$ cat config.mk
export PLATFORM = ihp-sg13g2
export DESIGN_NAME = lamp_sequencer
export DESIGN_NICKNAME = d
export VERILOG_FILES = /design/src/rtl/lamp_sequencer.sv
export SDC_FILE = /design/constraint.sdc
export NUM_CORES = 1
export LEC_CHECK = 0
export BUFFER_PORTS_ARGS = -buffer_cell sg13g2_buf_2
export CAP_MARGIN = 20
export CORE_MARGIN = 20
export CORE_UTILIZATION = 29
export DETAILED_ROUTE_END_ITERATION = 16
export PLACE_DENSITY_LB_ADDON = 0.15
export SLEW_MARGIN = 20
export SYNTH_ARGS = -nofsm -noshare
export SYNTH_HDL_FRONTEND = slang
export SYNTH_SLANG_ARGS = --single-unit
$ cat constraint.sdc
create_clock -name clk -period 0.8 [get_ports clk]
set_input_delay 0.16 -clock clk [delete_from_list [all_inputs] [get_ports clk]]
set_output_delay 0.16 -clock clk [all_outputs]
set_load 0.03 [all_outputs]
$ cat src/rtl/lamp_sequencer.sv
// lamp_sequencer: picks a lamp target from time of day and room size, then drives it.
// Define LAMP_SEQ_RAMP_EN for one-lamp-per-step ramping; otherwise the count jumps.
module lamp_sequencer #(
  parameter int unsigned STEP_CYCLES = 4,
  parameter int unsigned MAX_LAMPS   = 15
) (
  input  logic        clk,
  input  logic        rst_n,
  input  logic        en,
  input  logic [3:0]  tcode,
  input  logic [3:0]  ulight,
  input  logic [3:0]  length,
  output logic [14:0] lamp_en,
  output logic [3:0]  active_count,
  output logic        busy,
  output logic        done,
  output logic        tcode_err
);

  localparam logic [3:0] MAX_CNT = 4'(MAX_LAMPS);

  if (STEP_CYCLES < 1 || STEP_CYCLES > 255) begin : g_bad_step
    $error("STEP_CYCLES out of range");
  end

  logic [3:0]  raw;
  logic [3:0]  target_d, target_q;
  logic        err_d, err_q;
  logic [3:0]  cnt_d, cnt_q;
  logic [14:0] lamp_d, lamp_q;
  logic        done_d, done_q;
  logic        busy_d, busy_q;

  always_comb begin
    raw = '0;
    case (tcode)
      4'b0100: raw = {2'b00, length[3:2]};
      4'b1000: raw = ulight;
      default: raw = '0;
    endcase
    if (!en) raw = '0;
    target_d = (raw > MAX_CNT) ? MAX_CNT : raw;
    err_d = (tcode == 4'b0) || ((tcode & (tcode - 4'd1)) != 4'b0);
  end

`ifdef LAMP_SEQ_RAMP_EN
  typedef enum logic [1:0] {
    IDLE,
    RAMP_UP,
    RAMP_DOWN
  } state_t;

  localparam logic [7:0] RELOAD = 8'(STEP_CYCLES - 1);

  state_t     state_d, state_q;
  logic [7:0] timer_d, timer_q;

  always_comb begin
    state_d = state_q;
    timer_d = timer_q;
    cnt_d   = cnt_q;
    done_d  = 1'b0;
    unique case (state_q)
      IDLE: begin
        if (target_q != cnt_q) begin
          state_d = (target_q > cnt_q) ? RAMP_UP : RAMP_DOWN;
          timer_d = RELOAD;
        end
      end
      default: begin
        // Target caught up with us between steps: stop without stepping.
        if (target_q == cnt_q) begin
          state_d = IDLE;
          done_d  = 1'b1;
        end else if (timer_q != 8'd0) begin
          timer_d = timer_q - 8'd1;
        end else begin
          cnt_d   = (target_q > cnt_q) ? cnt_q + 4'd1 : cnt_q - 4'd1;
          timer_d = RELOAD;
          if (cnt_d == target_q) begin
            state_d = IDLE;
            done_d  = 1'b1;
          end else begin
            state_d = (target_q > cnt_d) ? RAMP_UP : RAMP_DOWN;
          end
        end
      end
    endcase
    busy_d = (state_d != IDLE);
  end

  always_ff @(posedge clk or negedge rst_n) begin
    if (!rst_n) begin
      state_q <= IDLE;
      timer_q <= '0;
    end else begin
      state_q <= state_d;
      timer_q <= timer_d;
    end
  end
`else
  always_comb begin
    cnt_d  = target_q;
    done_d = (target_q != cnt_q);
    busy_d = 1'b0;
  end
`endif

  assign lamp_d = 15'((16'd1 << cnt_d) - 16'd1);

  always_ff @(posedge clk or negedge rst_n) begin
    if (!rst_n) begin
      target_q <= '0;
      err_q    <= 1'b0;
      cnt_q    <= '0;
      lamp_q   <= '0;
      done_q   <= 1'b0;
      busy_q   <= 1'b0;
    end else begin
      target_q <= target_d;
      err_q    <= err_d;
      cnt_q    <= cnt_d;
      lamp_q   <= lamp_d;
      done_q   <= done_d;
      busy_q   <= busy_d;
    end
  end

  assign lamp_en      = lamp_q;
  assign active_count = cnt_q;
  assign busy         = busy_q;
  assign done         = done_q;
  assign tcode_err    = err_q;

endmodule

==> results by stage <==
Run status:
- The run finished with clean final reports.

Clock network:
- The number of gates given a new drive strength after cts is 0.
- For this design, the sink count on the clock tree is 24.
- CTS placed an instance of buf_4 at the clock tree root.
- For this design, the CTS-stage hold fixing added 0 buffers.
- The CTS clock-pin slew for the worst setup and hold paths is 0.04 ns.
- The worst-case clock buffer depth is 2.
- The clock reaches the later pin of the worst-skew pair after 0.19 ns.
- The H-tree level count is 2.
- TritonCTS built the clock tree.
- Once the clock tree was built, the setup fixing pass inserted 0 buffers.
- Counting the buffers created by CTS gives 5.

Critical path:
- For the worst setup path, the data required time is 0.64 ns.
- The worst-case register-to-register setup slack is 0.12 ns.
- The critical path is of the register to output pin type.
- The signal on the critical path passes through buf_2.
- The buffering stage count on the worst path with inverters included is 1.
- The worst stage delay on the critical path is 0.21 ns.
- The signal arrival time at the worst endpoint is 0.53 ns.
- The top fanout value on the critical path is 3.
- The critical register-to-register path endpoint is lamp_en[10]$_DFF_PN0_.
- The category of the worst setup path capture point is an output pin.
- For this design, the slowest cell found on the critical path is dfrbpq_1.
- Counting cells, the worst reg-to-reg path comes to 3.
- The gate family responsible for the most delay along the worst path is flip-flops.
- The worst register-to-register path begins at cnt_d[1]$_DFF_PN0_.
- The startpoint class of the critical path is a register.

Global route:
- Entering global routing, the biggest net connects 9 pins.
- The overall track demand over capacity in global routing is 3.14%.
- Global routing finished with a remaining overflow of 0.
- The global-route wire length before repair is 4.33 mm.
- The via count of the first global-routing pass is 635.
- The number of antenna violations at the first check in global routing came to 0.

Timing:
- The final worst-path cycle share is 86.2%.
- The pin slew with the least headroom to its limit is 0.167 ns.
- In this run the tightest slew margin relative to its limit is 93.3%.
- Adding up every negative setup slack in the final design gives 0 ns.
- Setup violations remaining at the end of the flow were counted as 0.
- Subtracting the final worst setup slack from the clock period gives 0.689 ns.
- The highest attainable clock frequency is 1450 MHz.
- The number of slew-limit violations in the final report was 0.
- Setup repair after global routing left no endpoint under its margin.
- The final hold violation count is 0.
- On the final layout, the worst hold slack is 0.133 ns.
- Clock skew on the completed layout was measured at 0.00367 ns.
- The max-fanout violation count is 0.

Detailed routing:
- Summed over all layers, the routed wires come to 2.79 mm.
- Before antenna repair, the detailed router went through 2 iterations.
- After detailed routing, the number of remaining DRC violations is 0.
- The routed wirelength normalized by instance count is 24.7 um.
- The final route contains 605 vias.
- For this block, the initial DRC count from the detailed router was 23.
- Dividing the detail-routed via count by the number of cells gives 5.35.
- The post-route antenna net violation count is 0.

Placement:
- The final RePlAce weighted congestion is 0.543.
- Summed over all nets, the half-perimeter wirelength after detailed placement is 2.28 mm.
- The number of port buffers is 33.

Synth:
- Synthesis instantiated 22 different standard cells from the library.
- Ranked by total cell area, the synthesized netlist is headed by dfrbpq_1 (71%), nor2_1 (3.5%), xnor2_1 (3.5%).
- Counting instances in the post-synthesis netlist gives the leading cell types as dfrbpq_1 (24), nor2_1 (8), nor2b_1 (5).
- Averaged over all synthesized cells, the footprint is 22.6 um2.
- Among all flip-flop cells after synthesis, the most frequent one is dfrbpq_1.
- The top cell type by area accounts for 71.3% of the synthesized area.
- In this run, synthesis produced a sequential element count of 24.
- The count of synthesis-stage warnings from yosys is 1.
- The top cell type by total area after synthesis is dfrbpq_1.
- The cell area that synthesis handed to floorplanning was 1650 um2.
- The post-synth net total is 88.
- The sequential fraction of the synthesis area is 71.3%.
- By instance count, the leading cell after synthesis is dfrbpq_1.
- The number of standard cells after synthesis is 73.

Final layout:
- The number of diodes added for antenna fixing is 0.
- For this run, the post-layout net count is 130.
- At the end of the flow the core is filled with cells to 37.5%.
- The share of final-layout standard cells stronger than drive strength 1 is 37.2%.
- The synthesis-to-finish area growth is 22.2%.

Power:
- The standby leakage power is 220 nW.
- In this run the power density over the cells is 1100 nW/um2.
- VDD sags by at most 11.3 mV.

Worst hold path:
- The startpoint of the lowest-slack hold path is ulight[2].
- The worst hold path terminates at cnt_d[2]$_DFF_PN0_.
- The class of the tightest hold or removal check is primary input to register.
- The worst hold path passes through 2 cells.

Floorplan:
- For this configuration, the core starts out at a cell density of 30.7%.
- Pin placement for this block handled 37 I/O pins.
- The number of well-tap cells placed is 0.
- Row generation in the floorplan step produced 19 rows.
- The die area is 13300 um2.
- The die is 115 um wide.
- The region available for standard cell placement spans 5380 um2.
- The die is 115 um tall.

Job:
- Max-cap violations in this run came to 0.
## stage by stage
step	cells	setup WS, ns	instance area, um2	total power (W)
after floorplan	73	0.194	1650	0.00172
final	113	0.111	2020	0.00221
after detailed placement	108	0.116	1940	0.00177
after global routing	113	0.0495	2020	0.00228
after global placement	108	0.131	1940	0.00177
after CTS	113	0.0945	2020	0.00223
## cell families (layout without fill, tap and decap cells)
group                     after synthesis  count (layout)  share of synthesized area [%]
DFF                                    24              24                           71.3
buffers and inverters                   7              47                           4.18
other                                   1               1                          0.440
xor gates and xnor gates                4               4                           3.52
and+or+nand+nor                        29              29                           15.7
AOI/OAI and AO/OA                       8               8                           4.84
## routing by layer
metal   track usage, %  wire [um]  up-vias
Metal5               0          0        -
Metal4               0         43        0
Metal3            5.09       1300        2
Metal2            7.78       1440      270
Metal1               -          -      333
## worst max path at each step
stage / to / cells past startpoint / startpoint
finish: lamp_en[7] / 1 / lamp_en[7]$_DFF_PN0_
global route: lamp_en[6]$_DFF_PN0_ / 3 / cnt_d[2]$_DFF_PN0_
CTS: active_count[3] / 1 / lamp_en[7]$_DFF_PN0_
detailed placement: lamp_en[10]$_DFF_PN0_ / 3 / cnt_d[1]$_DFF_PN0_
global placement: lamp_en[10]$_DFF_PN0_ / 3 / cnt_d[1]$_DFF_PN0_
floorplan: done$_DFF_PN0_ / 2 / active_count[1]$_DFF_PN0_
## cells in the final DEF, fill, tap and decap left out
cell type,count
xnor2_1,4
a21o_1,1
and4_1,2
and2_1,2
nand2_2,1
nor3_1,1
nand2_1,4
inv_1,3
dfrbpq_1,24
a21oi_1,1
buf_2,35
nor2_1,8
o21ai_1,4
a22oi_1,2
buf_1,4
nor2b_1,5
nand4_1,1
nand3_1,1
nor2b_2,1
tielo,1
buf_4,5
nand2b_1,3
## cell type report
class | instances | area (um2)
fillers | 338 | 3360
multi-input cells | 41 | 397
repair buffers | 39 | 347
flip-flops and latches | 24 | 1180
clock buffers | 5 | 72.6
tie cells | 1 | 7.26
inverters | 3 | 16.3
## registers in the layout, summed over array words and instances (netlist names)
| name | flops |
|---|---|
| lamp_en | 15 |
| done | 1 |
| active_count | 3 |
| tcode_err | 1 |
| cnt_d | 4 |
## report_power, final
part           total, W  internal (W)  switching [W]
Combinational  0.000104     0.0000433      0.0000605
Clock          0.000463      0.000230       0.000233
Sequential      0.00165       0.00164     0.00000631
Total           0.00221       0.00191       0.000300
(Power assumes the default switching activity.)
